===== src/rtl/alu_issue_ctrl.sv =====
// Issue stage for the clock-gated ALU: queues requests, issues one op at a time
// with a single-cycle en pulse, and returns the captured result with its tag.
module alu_issue_ctrl #(
    parameter int WIDTH = 16,
    parameter int DEPTH = 4,
    parameter int TAG_W = 4
) (
    input  logic                       clk,
    input  logic                       rst,
    input  logic                       in_valid,
    output logic                       in_ready,
    input  logic [WIDTH-1:0]           in_a,
    input  logic [WIDTH-1:0]           in_b,
    input  logic [3:0]                 in_op,
    input  logic [TAG_W-1:0]           in_tag,
    output logic [$clog2(DEPTH):0]     fifo_level,
    output logic [WIDTH-1:0]           alu_a,
    output logic [WIDTH-1:0]           alu_b,
    output logic [3:0]                 alu_op,
    output logic                       alu_en,
    input  logic [WIDTH-1:0]           alu_result,
    output logic                       out_valid,
    input  logic                       out_ready,
    output logic [WIDTH-1:0]           out_result,
    output logic [TAG_W-1:0]           out_tag,
    output logic                       out_err
);

    localparam int PTR_W = $clog2(DEPTH);
    localparam int LVL_W = PTR_W + 1;

    typedef enum logic [1:0] {
        IDLE  = 2'd0,
        ISSUE = 2'd1,
        CAPT  = 2'd2,
        RESP  = 2'd3
    } state_t;

    state_t             state_r;
    logic [PTR_W-1:0]   wr_ptr_r;
    logic [PTR_W-1:0]   rd_ptr_r;
    logic [LVL_W-1:0]   count_r;
    logic [LVL_W-1:0]   count_next_s;
    logic               in_ready_r;
    logic [WIDTH-1:0]   mem_a_r   [DEPTH];
    logic [WIDTH-1:0]   mem_b_r   [DEPTH];
    logic [3:0]         mem_op_r  [DEPTH];
    logic [TAG_W-1:0]   mem_tag_r [DEPTH];
    logic               push_s;
    logic               pop_s;
    logic               head_illegal_s;
    logic [WIDTH-1:0]   alu_a_r;
    logic [WIDTH-1:0]   alu_b_r;
    logic [3:0]         alu_op_r;
    logic               alu_en_r;
    logic               out_valid_r;
    logic [WIDTH-1:0]   out_result_r;
    logic [TAG_W-1:0]   out_tag_r;
    logic               out_err_r;

    assign push_s         = in_valid && in_ready_r;
    assign pop_s          = (state_r == IDLE) && (count_r != {LVL_W{1'b0}});
    assign head_illegal_s = (mem_op_r[rd_ptr_r] >= 4'd12);

    // Next occupancy; a simultaneous push and pop leaves the level unchanged
    always_comb begin
        count_next_s = count_r;
        if (push_s && !pop_s) begin
            count_next_s = count_r + LVL_W'(1);
        end else if (pop_s && !push_s) begin
            count_next_s = count_r - LVL_W'(1);
        end else begin
            count_next_s = count_r;
        end
    end

    // FIFO pointers, level and registered ready (ready derived from next level)
    always_ff @(posedge clk) begin
        if (rst) begin
            wr_ptr_r   <= {PTR_W{1'b0}};
            rd_ptr_r   <= {PTR_W{1'b0}};
            count_r    <= {LVL_W{1'b0}};
            in_ready_r <= 1'b1;
        end else begin
            if (push_s) wr_ptr_r <= wr_ptr_r + PTR_W'(1);
            if (pop_s)  rd_ptr_r <= rd_ptr_r + PTR_W'(1);
            count_r    <= count_next_s;
            in_ready_r <= (count_next_s != LVL_W'(DEPTH));
        end
    end

    // FIFO storage; contents need no reset since the level gates every read
    always_ff @(posedge clk) begin
        if (push_s) begin
            mem_a_r[wr_ptr_r]   <= in_a;
            mem_b_r[wr_ptr_r]   <= in_b;
            mem_op_r[wr_ptr_r]  <= in_op;
            mem_tag_r[wr_ptr_r] <= in_tag;
        end
    end

    // Issue FSM; ALU operands load only on a legal pop so idle inputs never toggle
    always_ff @(posedge clk) begin
        if (rst) begin
            state_r      <= IDLE;
            alu_a_r      <= {WIDTH{1'b0}};
            alu_b_r      <= {WIDTH{1'b0}};
            alu_op_r     <= 4'd0;
            alu_en_r     <= 1'b0;
            out_valid_r  <= 1'b0;
            out_result_r <= {WIDTH{1'b0}};
            out_tag_r    <= {TAG_W{1'b0}};
            out_err_r    <= 1'b0;
        end else begin
            case (state_r)
                IDLE: begin
                    if (pop_s) begin
                        out_tag_r <= mem_tag_r[rd_ptr_r];
                        if (head_illegal_s) begin
                            out_result_r <= {WIDTH{1'b0}};
                            out_err_r    <= 1'b1;
                            out_valid_r  <= 1'b1;
                            state_r      <= RESP;
                        end else begin
                            alu_a_r  <= mem_a_r[rd_ptr_r];
                            alu_b_r  <= mem_b_r[rd_ptr_r];
                            alu_op_r <= mem_op_r[rd_ptr_r];
                            alu_en_r <= 1'b1;
                            state_r  <= ISSUE;
                        end
                    end
                end
                ISSUE: begin
                    alu_en_r <= 1'b0;
                    state_r  <= CAPT;
                end
                CAPT: begin
                    out_result_r <= alu_result;
                    out_err_r    <= 1'b0;
                    out_valid_r  <= 1'b1;
                    state_r      <= RESP;
                end
                RESP: begin
                    if (out_ready) begin
                        out_valid_r <= 1'b0;
                        state_r     <= IDLE;
                    end
                end
                default: begin
                    alu_en_r    <= 1'b0;
                    out_valid_r <= 1'b0;
                    state_r     <= IDLE;
                end
            endcase
        end
    end

    assign in_ready   = in_ready_r;
    assign fifo_level = count_r;
    assign alu_a      = alu_a_r;
    assign alu_b      = alu_b_r;
    assign alu_op     = alu_op_r;
    assign alu_en     = alu_en_r;
    assign out_valid  = out_valid_r;
    assign out_result = out_result_r;
    assign out_tag    = out_tag_r;
    assign out_err    = out_err_r;

endmodule


===== config.mk =====
export PLATFORM = ihp-sg13g2
export DESIGN_NAME = alu_issue_ctrl
export DESIGN_NICKNAME = d
export VERILOG_FILES = /design/src/rtl/alu_issue_ctrl.sv
export SDC_FILE = /design/constraint.sdc
export NUM_CORES = 1
export LEC_CHECK = 0
export ABC_AREA = 1
export BUFFER_PORTS_ARGS = -buffer_cell sg13g2_buf_2
export CAP_MARGIN = 20
export CELL_PAD_IN_SITES_DETAIL_PLACEMENT = 1
export CELL_PAD_IN_SITES_GLOBAL_PLACEMENT = 2
export CORE_UTILIZATION = 43
export CTS_CLUSTER_DIAMETER = 200
export CTS_CLUSTER_SIZE = 6
export DETAILED_ROUTE_END_ITERATION = 12
export PLACE_DENSITY_LB_ADDON = 0.1
export SLEW_MARGIN = 20
export SYNTH_ARGS = -nofsm -noshare
export SYNTH_HDL_FRONTEND = slang
export SYNTH_SLANG_ARGS = --single-unit

===== constraint.sdc =====
create_clock -name clk -period 1.6 [get_ports clk]
set_input_delay 0.16 -clock clk [delete_from_list [all_inputs] [get_ports clk]]
set_output_delay 0.16 -clock clk [all_outputs]
set_load 0.1 [all_outputs]

===== ihp-sg13g2_excerpts/config.mk =====
# From ihp-sg13g2/config.mk (excerpt)
# The design's config.mk overrides what is set with ?=.
export DONT_USE_CELLS += \
sg13g2_lgcp_1 \
sg13g2_sighold \
sg13g2_slgcp_1 \
sg13g2_dfrbp_2
export IO_PLACER_V ?= Metal2
export IO_PLACER_H ?= Metal3
export MIN_ROUTING_LAYER    ?= Metal2
export MAX_ROUTING_LAYER    ?= Metal5

===== ihp-sg13g2_excerpts/tech.lef =====
# From ihp-sg13g2/lef/sg13g2_tech.lef (excerpt)
LAYER Metal1
  TYPE ROUTING ;
  DIRECTION HORIZONTAL ;
  PITCH 0.42 ;
  WIDTH 0.16 ;
END Metal1
LAYER Metal2
  TYPE ROUTING ;
  DIRECTION VERTICAL ;
  PITCH 0.48 ;
  WIDTH 0.20 ;
END Metal2
LAYER Metal3
  TYPE ROUTING ;
  DIRECTION HORIZONTAL ;
  PITCH 0.42 ;
  WIDTH 0.20 ;
END Metal3
LAYER Metal4
  TYPE ROUTING ;
  DIRECTION VERTICAL ;
  PITCH 0.48 ;
  WIDTH 0.20 ;
END Metal4
LAYER Metal5
  TYPE ROUTING ;
  DIRECTION HORIZONTAL ;
  PITCH 0.42 ;
  WIDTH 0.20 ;
END Metal5
# From ihp-sg13g2/lef/sg13g2_stdcell.lef (excerpt)
SITE CoreSite
  CLASS CORE ;
  SIZE 0.48 BY 3.78 ;
END CoreSite

===== ihp-sg13g2_excerpts/setRC.tcl =====
# From ihp-sg13g2/setRC.tcl (excerpt)
# Resistance in kohm and capacitance in pF, per um of wire. Final timing uses extracted values instead.
set_layer_rc -layer Metal2 -resistance 2.53519E-03 -capacitance 1.69121E-04
set_layer_rc -layer Metal3 -resistance 1.54329E-03 -capacitance 1.82832E-04
set_layer_rc -layer Metal4 -resistance 6.31424E-04 -capacitance 1.66454E-04
set_layer_rc -layer Metal5 -resistance 6.84051E-04 -capacitance 8.57431E-05
set_wire_rc -signal -resistance 2.07259E-03 -capacitance 1.73072E-04
set_wire_rc -clock -resistance 2.48603E-03 -capacitance 1.44812E-04

===== ihp-sg13g2_excerpts/cells.lib =====
/* Excerpt of the cell library that the flow read, with its values unchanged. It holds, for a
   selection of cell families, the type with the most instances after synthesis (run 1). Some cells
   of the worst setup path after layout (run 1) are included. Some of that path's arcs have their
   delay table, with only the index points near the path's slews and loads. Other cells, attributes
   and tables are omitted. */
/* ihp-sg13g2/lib/sg13g2_stdcell_typ_1p20V_25C.lib */
library (sg13g2_stdcell_typ_1p20V_25C) {
  delay_model : table_lookup;
  capacitive_load_unit (1,pf);
  leakage_power_unit : "1pW";
  time_unit : "1ns";
  voltage_unit : "1V";
  nom_temperature : 25;
  nom_voltage : 1.2;
  operating_conditions (sg13g2_stdcell_typ_1p20V_25C) {
    process : 1;
    temperature : 25;
    voltage : 1.2;
  }
  lu_table_template (TIMING_DELAY_7x7ds1) {
    variable_1 : input_net_transition;
    variable_2 : total_output_net_capacitance;
  }
  cell (sg13g2_a21oi_1) {
    area : 9.072;
    cell_leakage_power : 114.477;
    pin (Y) {
      direction : "output";
      function : "!((A1*A2)+B1)";
    }
    pin (A1) {
      direction : "input";
      capacitance : 0.00301392;
      rise_capacitance : 0.00298592;
      fall_capacitance : 0.00304192;
    }
    pin (A2) {
      direction : "input";
      capacitance : 0.00304949;
      rise_capacitance : 0.00309582;
      fall_capacitance : 0.00300316;
    }
    pin (B1) {
      direction : "input";
      capacitance : 0.00287829;
      rise_capacitance : 0.0029488;
      fall_capacitance : 0.00280779;
    }
  }
  cell (sg13g2_buf_4) {
    area : 14.5152;
    pin (X) {
      direction : "output";
      function : "A";
      timing () {
        related_pin : "A";
        timing_sense : positive_unate;
        timing_type : combinational;
        cell_rise (TIMING_DELAY_7x7ds1) {
          index_1 ("0.0186, 0.0966");
          index_2 ("0.001, 0.0936");
          values ( \
            "0.0708627, 0.146472", \
            "0.112562, 0.189354" \
          );
        }
      }
    }
    pin (A) {
      direction : "input";
      capacitance : 0.00370215;
      rise_capacitance : 0.0038592;
      fall_capacitance : 0.00354511;
    }
  }
  cell (sg13g2_dfrbpq_1) {
    area : 48.9888;
    cell_leakage_power : 510.516;
    pin (Q) {
      direction : "output";
      function : "IQ";
      timing () {
        related_pin : "CLK";
        timing_sense : non_unate;
        timing_type : rising_edge;
        cell_fall (TIMING_DELAY_7x7ds1) {
          index_1 ("0.0186, 0.0966");
          index_2 ("0.0234, 0.039, 0.0648");
          values ( \
            "0.209118, 0.243731, 0.300859", \
            "0.246853, 0.281603, 0.338701" \
          );
        }
      }
    }
    pin (CLK) {
      direction : "input";
      capacitance : 0.00276968;
      rise_capacitance : 0.00296935;
      fall_capacitance : 0.00253673;
    }
    pin (D) {
      direction : "input";
      capacitance : 0.00141962;
      rise_capacitance : 0.00140953;
      fall_capacitance : 0.00142972;
    }
    pin (RESET_B) {
      direction : "input";
      capacitance : 0.00508666;
      rise_capacitance : 0.00509659;
      fall_capacitance : 0.00507838;
    }
    ff (IQ,IQN) {
      clear : "RESET_B'";
      clocked_on : "CLK";
      next_state : "D";
    }
  }
  cell (sg13g2_inv_2) {
    area : 7.2576;
    pin (Y) {
      direction : "output";
      function : "!(A)";
      timing () {
        related_pin : "A";
        timing_sense : negative_unate;
        timing_type : combinational;
        cell_rise (TIMING_DELAY_7x7ds1) {
          index_1 ("0.0186, 0.0966, 0.174, 0.3294");
          index_2 ("0.001, 0.0468");
          values ( \
            "0.0178818, 0.0843021", \
            "0.0336635, 0.126716", \
            "0.0413265, 0.160105", \
            "0.0504743, 0.212087" \
          );
        }
      }
    }
    pin (A) {
      direction : "input";
      capacitance : 0.00567488;
      rise_capacitance : 0.0057764;
      fall_capacitance : 0.00557335;
    }
  }
  cell (sg13g2_nand2_1) {
    area : 7.2576;
    cell_leakage_power : 81.2456;
    pin (Y) {
      direction : "output";
      function : "!(A*B)";
      timing () {
        related_pin : "A";
        timing_sense : negative_unate;
        timing_type : combinational;
        cell_fall (TIMING_DELAY_7x7ds1) {
          index_1 ("0.0186, 0.0966, 0.174");
          index_2 ("0.001, 0.0234");
          values ( \
            "0.0301493, 0.124142", \
            "0.0529312, 0.165599", \
            "0.0657727, 0.201198" \
          );
        }
      }
    }
    pin (A) {
      direction : "input";
      capacitance : 0.00288593;
      rise_capacitance : 0.00292764;
      fall_capacitance : 0.00284422;
    }
    pin (B) {
      direction : "input";
      capacitance : 0.00297812;
      rise_capacitance : 0.00309603;
      fall_capacitance : 0.0028602;
    }
  }
  cell (sg13g2_o21ai_1) {
    area : 9.072;
    cell_leakage_power : 126.64;
    pin (Y) {
      direction : "output";
      function : "!((A1+A2)*B1)";
    }
    pin (A1) {
      direction : "input";
      capacitance : 0.00337155;
      rise_capacitance : 0.00346418;
      fall_capacitance : 0.00327892;
    }
    pin (A2) {
      direction : "input";
      capacitance : 0.0033406;
      rise_capacitance : 0.00352754;
      fall_capacitance : 0.00315366;
    }
    pin (B1) {
      direction : "input";
      capacitance : 0.00320963;
      rise_capacitance : 0.00329962;
      fall_capacitance : 0.00311964;
    }
  }
}

Word-level counts from Yosys, hierarchy flattened
Memory sizes are Yosys's and may differ from the RTL's. A register that Yosys moved wholly into a read port is not among the register bits.
Cells that the tools add are included.
{ "word_totals": {"in_bits": 60, "out_inout_bits": 63, "mem_bits_rw": 160, "word_cells": 66, "regBits": 33, "n_memories": 4} }
{ "classes": {"n_reduce_logical": 17, "eq_ne": 8, "n_bitwise": 1, "muxes": 21, "add_sub_neg": 4, "magnitude_cmp": 1} }
{ "mem_list": {"columns": ["memory", "words", "width", "read_ports", "rd_clocked_by_memory_dff", "wr", "line_no", "source"], "rows": [
  ["mem_a_r", 4, 16, 1, 1, 1, "45", "logic [WIDTH-1:0] mem_a_r [DEPTH];"],
  ["mem_b_r", 4, 16, 1, 1, 1, "46", "logic [WIDTH-1:0] mem_b_r [DEPTH];"],
  ["mem_op_r", 4, 4, 1, 1, 1, "47", "logic [3:0] mem_op_r [DEPTH];"],
  ["mem_tag_r", 4, 4, 1, 1, 1, "48", "logic [TAG_W-1:0] mem_tag_r [DEPTH];"]
]} }
{ "op_table": {"columns": ["operator", "n"], "rows": [
  ["two-way mux 16 bit", 2],
  ["one-hot mux 16 bit (2 select lines)", 1],
  ["two-way mux 2 bit", 5],
  ["AND reduction 3 bit", 3],
  ["!= test 2 bit (second input constant)", 4],
  ["one-hot mux 2 bit (4 select lines)", 1],
  ["two-way mux 1 bit", 7],
  ["two-way mux 3 bit", 2],
  ["nonzero test 3 bit", 2],
  ["adder 2 x 1 -> 2 bit (second input constant)", 2],
  ["== test 2 bit (second input constant)", 2],
  ["greater-or-equal comparator 4 bit (second input constant)", 1],
  ["logical AND 1 bit", 4],
  ["one-hot mux 1 bit (2 select lines)", 2],
  ["AND reduction 2 bit", 2],
  ["AND reduction 4 bit", 1],
  ["nonzero test 2 bit", 2],
  ["adder 3 x 1 -> 3 bit (second input constant)", 1],
  ["!= test 3 bit (second input constant)", 1],
  ["one-hot mux 1 bit (3 select lines)", 1],
  ["subtractor 3 x 1 -> 3 bit (second input constant)", 1],
  ["== test 2 x 1 -> 1 bit (second input constant)", 1],
  ["zero test 1 bit", 2],
  ["zero test 2 bit", 1],
  ["NOT 1 bit", 1]
]} }

Depth between registers and ports, before layout
Gate-level depths: netlist (run 1).
{ "logic_depth": {"depth_word": 6, "ltp_mapped": 12} }

Least setup slack after synthesis (run 1)
Ideal clock, no wire load.
{ "synth_timing": {"path_type": "flip-flop to flip-flop", "startpoint": "register count_r[1], in the netlist fifo_level[1]", "endpoint": "register alu_b_r[6], in the netlist alu_b[6] (read register of mem_b_r)", "synth_period_minus_slack_ns": 1.340, "arrival_ns": 1.217, "slack_ns": 0.260, "path_stages_with_launch": 11, "path_cell_list": "dfrbpq_1 -> inv_1 -> nand2_2 -> nor2_2 -> nor2b_2 -> nand2_2 -> buf_8 -> buf_16 -> nor2_2 -> a21oi_2 -> nor2_2"} }
{ "synth_via": {"elab_chain_cells": 3} }
{ "synth_lines": {"columns": ["element", "line_no", "source"], "rows": [
  ["start: declaration", "42", "logic [LVL_W-1:0] count_r;"],
  ["start signal: assignment", "82", "count_r <= {LVL_W{1'b0}};"],
  ["start signal: assignment", "87", "count_r <= count_next_s;"],
  ["nonzero test 3 bit", "62", "assign pop_s = (state_r == IDLE) && (count_r != {LVL_W{1'b0}});"],
  ["logical AND 1 bit", "62", null],
  ["AND reduction 3 bit (no source line)", null, null],
  ["end: declaration", "53", "logic [WIDTH-1:0] alu_b_r;"]
]} }
Every way passes these cells.
A chain may end at the register's enable or synchronous reset.

Use of the excerpt's cells after synthesis (run 1)
{ "synth_cell_usage": {"columns": ["cell", "n", "total_area_um2"], "rows": [
  ["dfrbpq_1", 231, 11316.4],
  ["o21ai_1", 169, 1533.2],
  ["nand2_1", 163, 1183.0],
  ["a21oi_1", 129, 1170.3],
  ["buf_4", 5, 72.6],
  ["inv_2", 3, 21.8],
  ["types not in the excerpt (23)", 432, 4419.7],
  ["all cells", 1132, 19716.9]
]} }

Cell delays on the worst setup path of the routed design (run 1)
With extracted wires. A load is pins plus wire; the timer also models wire resistance, so a delay can differ from the table's value at that load.
{ "layout_path_start": {"path_type": "flip-flop to flip-flop", "launch_clock_arrival_ns": 0.2975} }
{ "layout_arcs": {"columns": ["cell", "pins", "edge_in_out", "wire_delay_in_ns", "input_transition_ns", "fanout", "output_load_pF", "cell_delay_ns", "out_arrival_ns"], "rows": [
  ["dfrbpq_1", "CLK to Q", "rise to fall", 0.0000, 0.0230, 6, 0.0361, 0.2393, 0.5368],
  ["inv_2", "A to Y", "fall to rise", 0.0002, 0.1158, 4, 0.0169, 0.0701, 0.6071],
  ["nand2_1", "A to Y", "rise to fall", 0.0002, 0.0566, 2, 0.0093, 0.0794, 0.6866],
  ["nand3_1", "A to Y", "fall to rise", 0.0000, 0.0679, 1, 0.0092, 0.0683, 0.7549],
  ["nand2_2", "B to Y", "rise to fall", 0.0001, 0.0593, 2, 0.0118, 0.0710, 0.8261],
  ["nor2_2", "A to Y", "fall to rise", 0.0001, 0.0526, 2, 0.0115, 0.0822, 0.9084],
  ["inv_2", "A to Y", "rise to fall", 0.0001, 0.0666, 2, 0.0103, 0.0423, 0.9508],
  ["nand2_2", "A to Y", "fall to rise", 0.0001, 0.0290, 4, 0.0272, 0.0623, 1.0131],
  ["buf_4", "A to X", "rise to rise", 0.0007, 0.0780, 8, 0.0549, 0.1458, 1.1595],
  ["buf_1", "A to X", "rise to rise", 0.0027, 0.0706, 8, 0.0570, 0.2311, 1.3933],
  ["nor2_2", "B to Y", "rise to fall", 0.0004, 0.2360, 1, 0.0076, 0.0752, 1.4690],
  ["a21oi_2", "B1 to Y", "fall to rise", 0.0001, 0.0538, 1, 0.0067, 0.0695, 1.5386],
  ["nor2_2", "B to Y", "rise to fall", 0.0001, 0.0677, 1, 0.0020, 0.0335, 1.5721]
]} }
{ "layout_path_end": {"arrival_ns": 1.5721, "t_required_ns": 1.7739, "slack_ns": 0.2018} }

==> results.toml, run 1 <==
[yosys]
synth_cell_types = 29
yosysWarnings = 1
synth_area_per_cell_um2 = 17.42
yosysSeqAreaShare_pct = 57.39
synth.top_cells.by_count = "dfrbpq_1 (231), o21ai_1 (169), nand2_1 (163), a21oi_1 (129), inv_1 (96)"
synth_area_leaders = "dfrbpq_1 (57%), o21ai_1 (7.8%), nand2_1 (6.0%), a21oi_1 (5.9%), nor2_2 (4.0%)"
yosys.area.top_type = "dfrbpq_1"
synth_cells = 1132
synth-seq-cells = 231
synth_ff_type = "dfrbpq_1"
yosysMostFrequentCell = "dfrbpq_1"
synth_area_um2 = 19720
synth_top_area_share_pct = 57.39

[sta]
tightest_slew_ps = 310.4
setup_violations = 0
drv_fanout = 0
min_period_over_period_pct = 87.39
fin_ws_ps = 201.8
clock.fmax_mhz = 715.2
finalSetupTns_ps = 0
min_period_ps = 1398
final_max_slew_viol_count = 0
rsz0062_at_grt = "no"
hold_violations = 0
slew_headroom_pct = 87.62
hold_slack_ps = 34.93
finalClockSkew_ps = 9.205

[run]
maxCapViolations = 0

[die]
dieArea_um2 = 62070
ioPinCount = 123
tapCellCount = 0
die_w_um = 249.1
initial_core_util_pct = 43.61
die_h_um = 249.1
row_count = 56
coreArea_um2 = 45210

[layout]
area_growth_pct = 24.79
finalNetCount = 1642
drive_gt1_share_pct = 20.23
fillCellCount = 2991
num_antenna_cells = 0

[pwr]
ir_drop_v = 0.01981
clkPwrFrac_pct = 23.5
p_switching_uw = 7739
power_frac_seq_pct = 47.3
power.leakage_uw = 1.295
power_density_nw_per_um2 = 1024
switching_share_pct = 30.71
p_comb_share_pct = 29.1
intPower_uw = 17460
p_total_uw = 25200

[worst_setup_path]
worst_path_dominant_cell_family = "buffers and inverters"
critical_path.slowest_cell = "dfrbpq_1"
crit_chain = "inv_2 -> nand2_1 -> nand3_1 -> nand2_2 -> nor2_2 -> inv_2 -> nand2_2 -> buf_4 -> buf_1 -> nor2_2 -> a21oi_2 -> nor2_2"
crit_top_cell = "nor2_2"
critPathBufInv = 4
cp-start-kind = "flip-flop"
required_ps = 1770
r2r_slack_ps = 200
crit_arrival_ps = 1570
crit_type = "flip-flop to flip-flop"
cpPeakStageDelay_ps = 240
critPathMaxFanout = 8
worstSetupEndpointType = "flip-flop"

[grt]
first_global_vias = 9294
grt_start_max_net_pins = 9
antenna_found_initial = 0
grt_pass1_wl_um = 60650
grt_overflow_total = 0
grt.total_usage_pct = 8.177

[route]
routed_wl_um = 37810
antenna_left = 0
routedWlPerCell_um = 23.90
viasPerCell = 5.252
drt-initial-drc-count = 234
via_count = 8309
drc_errors = 0
first_pass_iters = 4

[clocking]
cts_resized = 0
postCtsSetupRepairBufs = 0
cts_buffers = 48
clkSinkCount = 231
tritoncts = "done"
clk_latency_ps = 300
ctsHtreeMaxLevel = 3
cts_hold_buffers = 0
path_clk_slew_ps = 20
clockRootBuffer = "buf_8"
clk_path_buf_depth = 3

[hold_path]
hold_start = "alu_result[13]"
hold_class = "input pin to flip-flop"

[placed_design]
dp_hpwl_um = 29030
place_ws_ps = 209.0
gp_congestion = 0.4785
io_buffers = 122

[run_status]
status = "completed"
==> cell type report <==
| type | instances | area [µm²] | share of cell area [%] |
|---|---|---|---|
| repair buffers | 249 | 2128 | 8.650 |
| flip-flops and latches | 231 | 11320 | 45.99 |
| inverters | 101 | 566.1 | 2.301 |
| tie cells | 231 | 1677 | 6.814 |
| clock buffers | 50 | 2050 | 8.333 |
| multi-input cells | 720 | 6868 | 27.91 |
==> cells in the final DEF (no fill, tap or decap), types with 29 or more instances in the layout <==
| master | netlist | layout |
|---|---|---|
| tiehi | 1 | 231 |
| nor2_1 | 43 | 43 |
| nand3_1 | 29 | 29 |
| nand2_1 | 163 | 163 |
| buf_2 | 46 | 138 |
| dfrbpq_1 | 231 | 231 |
| mux2_1 | 36 | 36 |
| inv_1 | 96 | 96 |
| buf_1 | 17 | 104 |
| nor2_2 | 72 | 72 |
| buf_16 | 4 | 40 |
| o21ai_1 | 169 | 169 |
| a21oi_2 | 35 | 35 |
| a21oi_1 | 129 | 129 |
==> path summary, 6_finish.rpt <==
kind / cells past startpoint / end
setup / recovery: 12 / alu_b[7]
hold reg to reg: 2 / mem_a_r[3][9]
setup reg to reg: 12 / alu_b[7]
hold / removal: 3 / out_result[13]
==> tightest hold or removal path, stage by stage <==
cell and delay, ps:
buf_2 60, nand2_1 30, a21oi_1 50
==> per-stage QoR <==
| stage | cell area (µm²) | utilization [%] | instances |
|---|---|---|---|
| 2_1_floorplan | 21390 | - | 1362 |
| 3_3_place_gp | 22540 | 49.85 | 1531 |
| 3_5_place_dp | 22540 | 49.85 | 1531 |
| 4_1_cts | 24590 | 54.38 | 1581 |
| 5_1_grt | 24610 | 54.42 | 1582 |
| 6_report | 24610 | 54.42 | 1582 |
==> sequential cells by signal (all words and copies together) (netlist names), 4 cells and up, named ones only <==
| signal | flops |
|---|---|
| mem_a_r | 64 |
| out_result | 16 |
| mem_op_r | 16 |
| mem_tag_r | 16 |
| alu_b | 16 |
| alu_op | 4 |
| alu_a | 16 |
| mem_b_r | 64 |
| out_tag | 4 |
==> per-layer routing <==
metal | vias up | routed length [µm] | global-route usage (%)
Metal5 | - | 49 | 0
Metal4 | 3 | 203 | 0.04910
Metal3 | 38 | 16630 | 13.33
Metal2 | 3684 | 20930 | 19.96
Metal1 | 4584 | - | -
==> kinds of logic after synthesis <==
logic type / synth area share (%)
XOR/XNOR: 0.1472
buffers and inverters: 7.739
AND/OR/NAND/NOR: 14.68
AO/OA/AOI/OAI: 16.69
other: 0.03681
multiplexers: 3.313
flip-flops: 57.39
==> power by group through the flow <==
stage | logic (µW) | clock network [µW] | registers [µW]
global route | 8080 | 6240 | 12100
finish | 7340 | 5930 | 11900
global placement | 7230 | 0 | 12000
CTS | 7430 | 6010 | 12000
detailed placement | 7370 | 0 | 12000
floorplan | 4430 | 0 | 13500
No activity file was read; power rests on OpenSTA's default activity.
==> run 2, diff against run 1 <==
CORE_UTILIZATION = 36   (was 43)
TNS_END_PERCENT = 20   (was default)
clock period = 1.2 ns   (was 1.6 ns; I/O delays follow)
==> run 2 against run 1 <==
- final cell count is 3.0% higher
- clock power grew 35%
- die area is 17% higher
- global-route usage is 1.1 points lower
- clock-buffer cell count is 4 higher
- via count up 0.60%
- design area up 4.6%
- largest power group unchanged
- highest routed layer is now Metal4
==> results.toml, run 2 (same netlist as run 1, synthesis figures left out) <==
[run_status]
status = "completed"

[clocking]
ctsHtreeMaxLevel = 3
path_clk_slew_ps = 30
clk_path_buf_depth = 3
clockRootBuffer = "buf_8"
tritoncts = "done"
clk_latency_ps = 310
cts_buffers = 48
clkSinkCount = 231

[route]
viasPerCell = 5.131
drt-initial-drc-count = 196
antenna_left = 0
routed_wl_um = 39270
first_pass_iters = 4
via_count = 8359
routedWlPerCell_um = 24.11
drc_errors = 0

[die]
tapCellCount = 0
ioPinCount = 123
dieArea_um2 = 72380
die_h_um = 269.0
initial_core_util_pct = 36.58
row_count = 61
die_w_um = 269.0
coreArea_um2 = 53900

[grt]
first_global_vias = 9327
grt_start_max_net_pins = 9
antenna_found_initial = 0
grt.total_usage_pct = 7.093
grt_pass1_wl_um = 61530
grt_overflow_total = 0

[worst_setup_path]
crit_type = "flip-flop to flip-flop"
timing.rr.end = "alu_a[0]"
critPathMaxFanout = 7
cp-start-kind = "flip-flop"
critical_path.slowest_cell = "dfrbpq_2"
required_ps = 1380
worstSetupEndpointType = "flip-flop"
r2r_cells = 12
r2r_slack_ps = 50
crit_arrival_ps = 1330
crit_top_cell = "nor2_2"
crit_chain = "inv_2 -> nand2_1 -> nand3_1 -> nand2_2 -> nor2_2 -> inv_2 -> nand2_2 -> buf_8 -> buf_4 -> nor2_2 -> a21oi_2 -> nor2_2"
cpPeakStageDelay_ps = 200

[sta]
drv_fanout = 0
clock.fmax_mhz = 869.4
slew_headroom_pct = 88.59
hold_violations = 0
min_period_ps = 1150
setup_violations = 0
fin_ws_ps = 49.84
finalClockSkew_ps = 8.381
rsz0062_at_grt = "yes"
tightest_slew_ps = 286.1
final_max_slew_viol_count = 0
min_period_over_period_pct = 95.85

[hold_path]
hold_class = "input pin to flip-flop"
hold_depth = 3
hold_start = "in_tag[3]"
hold_path_end = "mem_tag_r[2][3]"

[layout]
num_antenna_cells = 0
final_common_cell = "tiehi"
mostFrequentLayoutCells = "tiehi (231), dfrbpq_1 (226), o21ai_1 (169), nand2_1 (162), buf_2 (149)"
finalNetCount = 1685
reg_top3 = "mem_a_r: 64 flops, mem_b_r: 64 flops"
area_growth_pct = 30.56
drive_gt1_share_pct = 23.70
layout.cells.non_filler = 1629
fillCellCount = 3640
stdcell_area_um2 = 25740
final_util_pct = 47.76

[placed_design]
place_area_um2 = 23130
place_ws_ps = -86.97
dp_hpwl_um = 30100
dp.cells = 1548
gp_congestion = 0.4730
io_buffers = 122

[pwr]
power_frac_seq_pct = 45.5
power.leakage_uw = 1.788
intPower_uw = 24280
p_comb_share_pct = 31.4
p_switching_uw = 10600
switching_share_pct = 30.38
power_density_nw_per_um2 = 1355
clkPwrFrac_pct = 23.0
ir_drop_v = 0.01513

[run]
maxCapViolations = 0
-- run 2: cell types whose count changed in the layout (fill, tap and decap cells not counted), sizes merged --
cell         change
buf             +28
dlygate4sd3     +19
-- run 2: cell type report --
class / instances / area, µm² / area share, %
tie: 231 / 1677 / 6.513
inverter: 101 / 569.7 / 2.213
multi-input combinational: 720 / 6887 / 26.76
timing repair buffer: 292 / 3204 / 12.45
sequential: 231 / 11330 / 43.99
clock buffer: 54 / 2079 / 8.077
-- run 2: stage by stage --
step                total power, µW  hold slack [ps]  setup TNS, ps
detailed placement            26640            280.1          -2178
floorplan                     23980            219.4         -533.7
finish                        34880            14.19              0
global route                  36610           0.5200          -1696
global placement              26440            276.1         -29.21
CTS                           34870            1.006              0
-- run 2: repair_timing --
item / CTS / global route
hold buffers: 20 / 0
setup buffers: 5 / 2
pin swaps: 0 / 3
resized for setup: 6 / 21
setup endpoints to repair: 50 / 69
hold endpoints to repair: 20 / 0
-- run 2: layer usage --
| metal | global-route usage [%] | wire (µm) |
|---|---|---|
| Metal5 | 0 | 0 |
| Metal4 | 0.005927 | 200 |
| Metal3 | 12.19 | 18190 |
| Metal2 | 16.57 | 20870 |
-- run 2: how the worst max path moves through the flow --
| stage | startpoint | to | slack [ps] | depth (start not counted) |
|---|---|---|---|---|
| 6_report | flip-flop | alu_a[0] | 50 | 12 |
| 5_1_grt | flip-flop | alu_b[10] | -60 | 12 |
| 4_1_cts | flip-flop | alu_b[0] | 6 | 12 |
| 3_5_place_dp | flip-flop | alu_a[7] | -90 | 11 |
| 3_3_place_gp | in_ready | mem_b_r[2][1] | -9 | 7 |
| 2_1_floorplan | in_ready | mem_a_r[1][0] | -10 | 6 |
-- run 2: critical path: cells and delay by family, from the launching register on --
kind / cells / cell delay (ps)
and+or+nand+nor: 7 / 480
buffers and inverters: 4 / 320
DFF: 1 / 200
AOI/OAI and AO/OA: 1 / 40
-- run 2: power by group through the flow --
| stage | registers, µW | clock network (µW) | logic [µW] |
|---|---|---|---|
| 2_1_floorplan | 18100 | 0 | 5910 |
| 3_3_place_gp | 16000 | 0 | 10500 |
| 3_5_place_dp | 16000 | 0 | 10700 |
| 4_1_cts | 15900 | 8140 | 10800 |
| 5_1_grt | 16200 | 8460 | 12000 |
| 6_report | 15900 | 8030 | 11000 |
==> run 3, diff against run 2 <==
CORE_ASPECT_RATIO = 0.9   (was default)
==> run 3 against run 2 <==
- non-clock buffer count rose by 8
- final cell count rose by 0.61%
- core utilization fell by 0.11 points
- sequential share of layout area barely moved
- hold slack improved by 8.3 ps
- sequential power barely moved
- clock skew rose by 0.64 ps
- via count rose by 1.5%
- maximum frequency fell by 2.7%
- routed wire length rose by 0.93%
- critical endpoint unchanged
- largest cell class unchanged
- highest routed layer unchanged
==> results.toml, run 3 (same netlist as run 1, synthesis figures left out) <==
[sta]
clock.fmax_mhz = 845.6
hold_violations = 0
fin_ws_ps = 17.40
rsz0062_at_grt = "yes"
finalClockSkew_ps = 9.017
tightest_slew_ps = 244.1
setup_violations = 0
min_period_ps = 1183
hold_slack_ps = 22.54
slew_headroom_pct = 90.27
drv_fanout = 0
final_max_slew_viol_count = 0
min_period_over_period_pct = 98.55

[pwr]
ir_drop_v = 0.03524
p_total_uw = 34830
clkPwrFrac_pct = 23.1
switching_share_pct = 30.44
power.leakage_uw = 1.792
power_frac_seq_pct = 45.7
intPower_uw = 24230
power_density_nw_per_um2 = 1354
p_switching_uw = 10600
p_comb_share_pct = 31.2

[grt]
grt_overflow_total = 0
first_global_vias = 9369
grt_pass1_wl_um = 62190
grt.total_usage_pct = 7.191
antenna_found_initial = 0
grt_start_max_net_pins = 9

[route]
routed_wl_um = 39630
viasPerCell = 5.175
routedWlPerCell_um = 24.18
via_count = 8482
drc_errors = 0
drt-initial-drc-count = 227
first_pass_iters = 4
antenna_left = 0

[clocking]
ctsHtreeMaxLevel = 3
clk_latency_ps = 300
tritoncts = "done"
cts_buffers = 48
path_clk_slew_ps = 20
clockRootBuffer = "buf_8"
clkSinkCount = 231
clk_path_buf_depth = 3

[die]
dieArea_um2 = 72400
die_w_um = 281.7
die_h_um = 257.0
row_count = 58
initial_core_util_pct = 36.52
ioPinCount = 123
tapCellCount = 0
coreArea_um2 = 53990

[worst_setup_path]
worstSetupEndpointType = "flip-flop"
required_ps = 1380
crit_arrival_ps = 1360
critPathMaxFanout = 8
cp-start-kind = "flip-flop"
crit_type = "flip-flop to flip-flop"
r2r_slack_ps = 20

[layout]
seq_area_um2 = 11330
multi_input_area_um2 = 6897
num_antenna_cells = 0
drive_gt1_share_pct = 23.79
reg_top3 = "mem_a_r: 64 flops, mem_b_r: 64 flops"
mostFrequentLayoutCells = "tiehi (231), dfrbpq_1 (226), o21ai_1 (169), nand2_1 (161), buf_2 (160)"
final_util_pct = 47.65
stdcell_area_um2 = 25730
area_growth_pct = 30.48
fillCellCount = 3643
finalNetCount = 1693
final_common_cell = "tiehi"

[hold_path]
hold_class = "input pin to flip-flop"

[run]
maxCapViolations = 0

[placed_design]
place_ws_ps = -59.20
gp_congestion = 0.4944
io_buffers = 122
dp_hpwl_um = 30210
place_area_um2 = 23030

[run_status]
status = "completed"
## run 3: power by group through the flow
stage                     sequential, µW  combinational (µW)  clock (µW)
after global routing               16200               12000        8470
after floorplan                    18100                5910           0
after CTS                          16000               10500        8170
after detailed placement           16000               10400           0
final                              15900               10900        8030
after global placement             16000               10200           0
## run 3: cell type report
cell class | instances | share of cell area [%]
Multi-Input combinational cell | 720 | 26.81
Clock buffer | 56 | 8.139
Timing Repair Buffer | 300 | 12.31
Inverter | 101 | 2.200
Sequential cell | 231 | 44.02
Tie cell | 231 | 6.517
## run 3: worst max-delay path, stage by stage, from the launching register on
cell,delay (ps)
dfrbpq_2,200
buf_1,90
nand2_2,50
nand3_1,60
nand2_2,70
nor2_2,80
inv_2,40
nand2_2,70
buf_4,130
buf_4,130
nor2_2,40
a21oi_2,60
nor2_2,30
## run 3: path summary, 6_finish.rpt
kind / start / end / depth (start not counted)
hold / removal: in_tag[2] / mem_tag_r[2][2] / 3
setup reg to reg: flip-flop / alu_a[0] / 12
setup / recovery: flip-flop / alu_a[0] / 12
hold reg to reg: mem_tag_r[3][3] / mem_tag_r[3][3] / 2
## run 3: timing repair
| action | 4_1_cts | 5_1_grt |
|---|---|---|
| hold endpoints to repair | 18 | 0 |
| setup buffers | 1 | 11 |
| gates resized for setup | 8 | 24 |
| pin swaps | 0 | 6 |
| setup endpoints to repair | 58 | 98 |
| hold buffers | 18 | 0 |
## run 3: per-stage QoR
| stage | std cells | setup TNS [ps] |
|---|---|---|
| after floorplan | 1362 | -533.7 |
| after global placement | 1553 | -178.5 |
| after detailed placement | 1553 | -1323 |
| after CTS | 1628 | -10.27 |
| after global routing | 1639 | -1383 |
| final | 1639 | 0 |
## run 3: routing by layer
layer	GRT usage [%]	part of all wire, %	vias up	routed length [µm]
Metal5	0	0	-	0
Metal4	0	0.17	0	66
Metal3	12.12	46	10	18130
Metal2	17.17	54	3785	21430
Metal1	-	-	4687	-
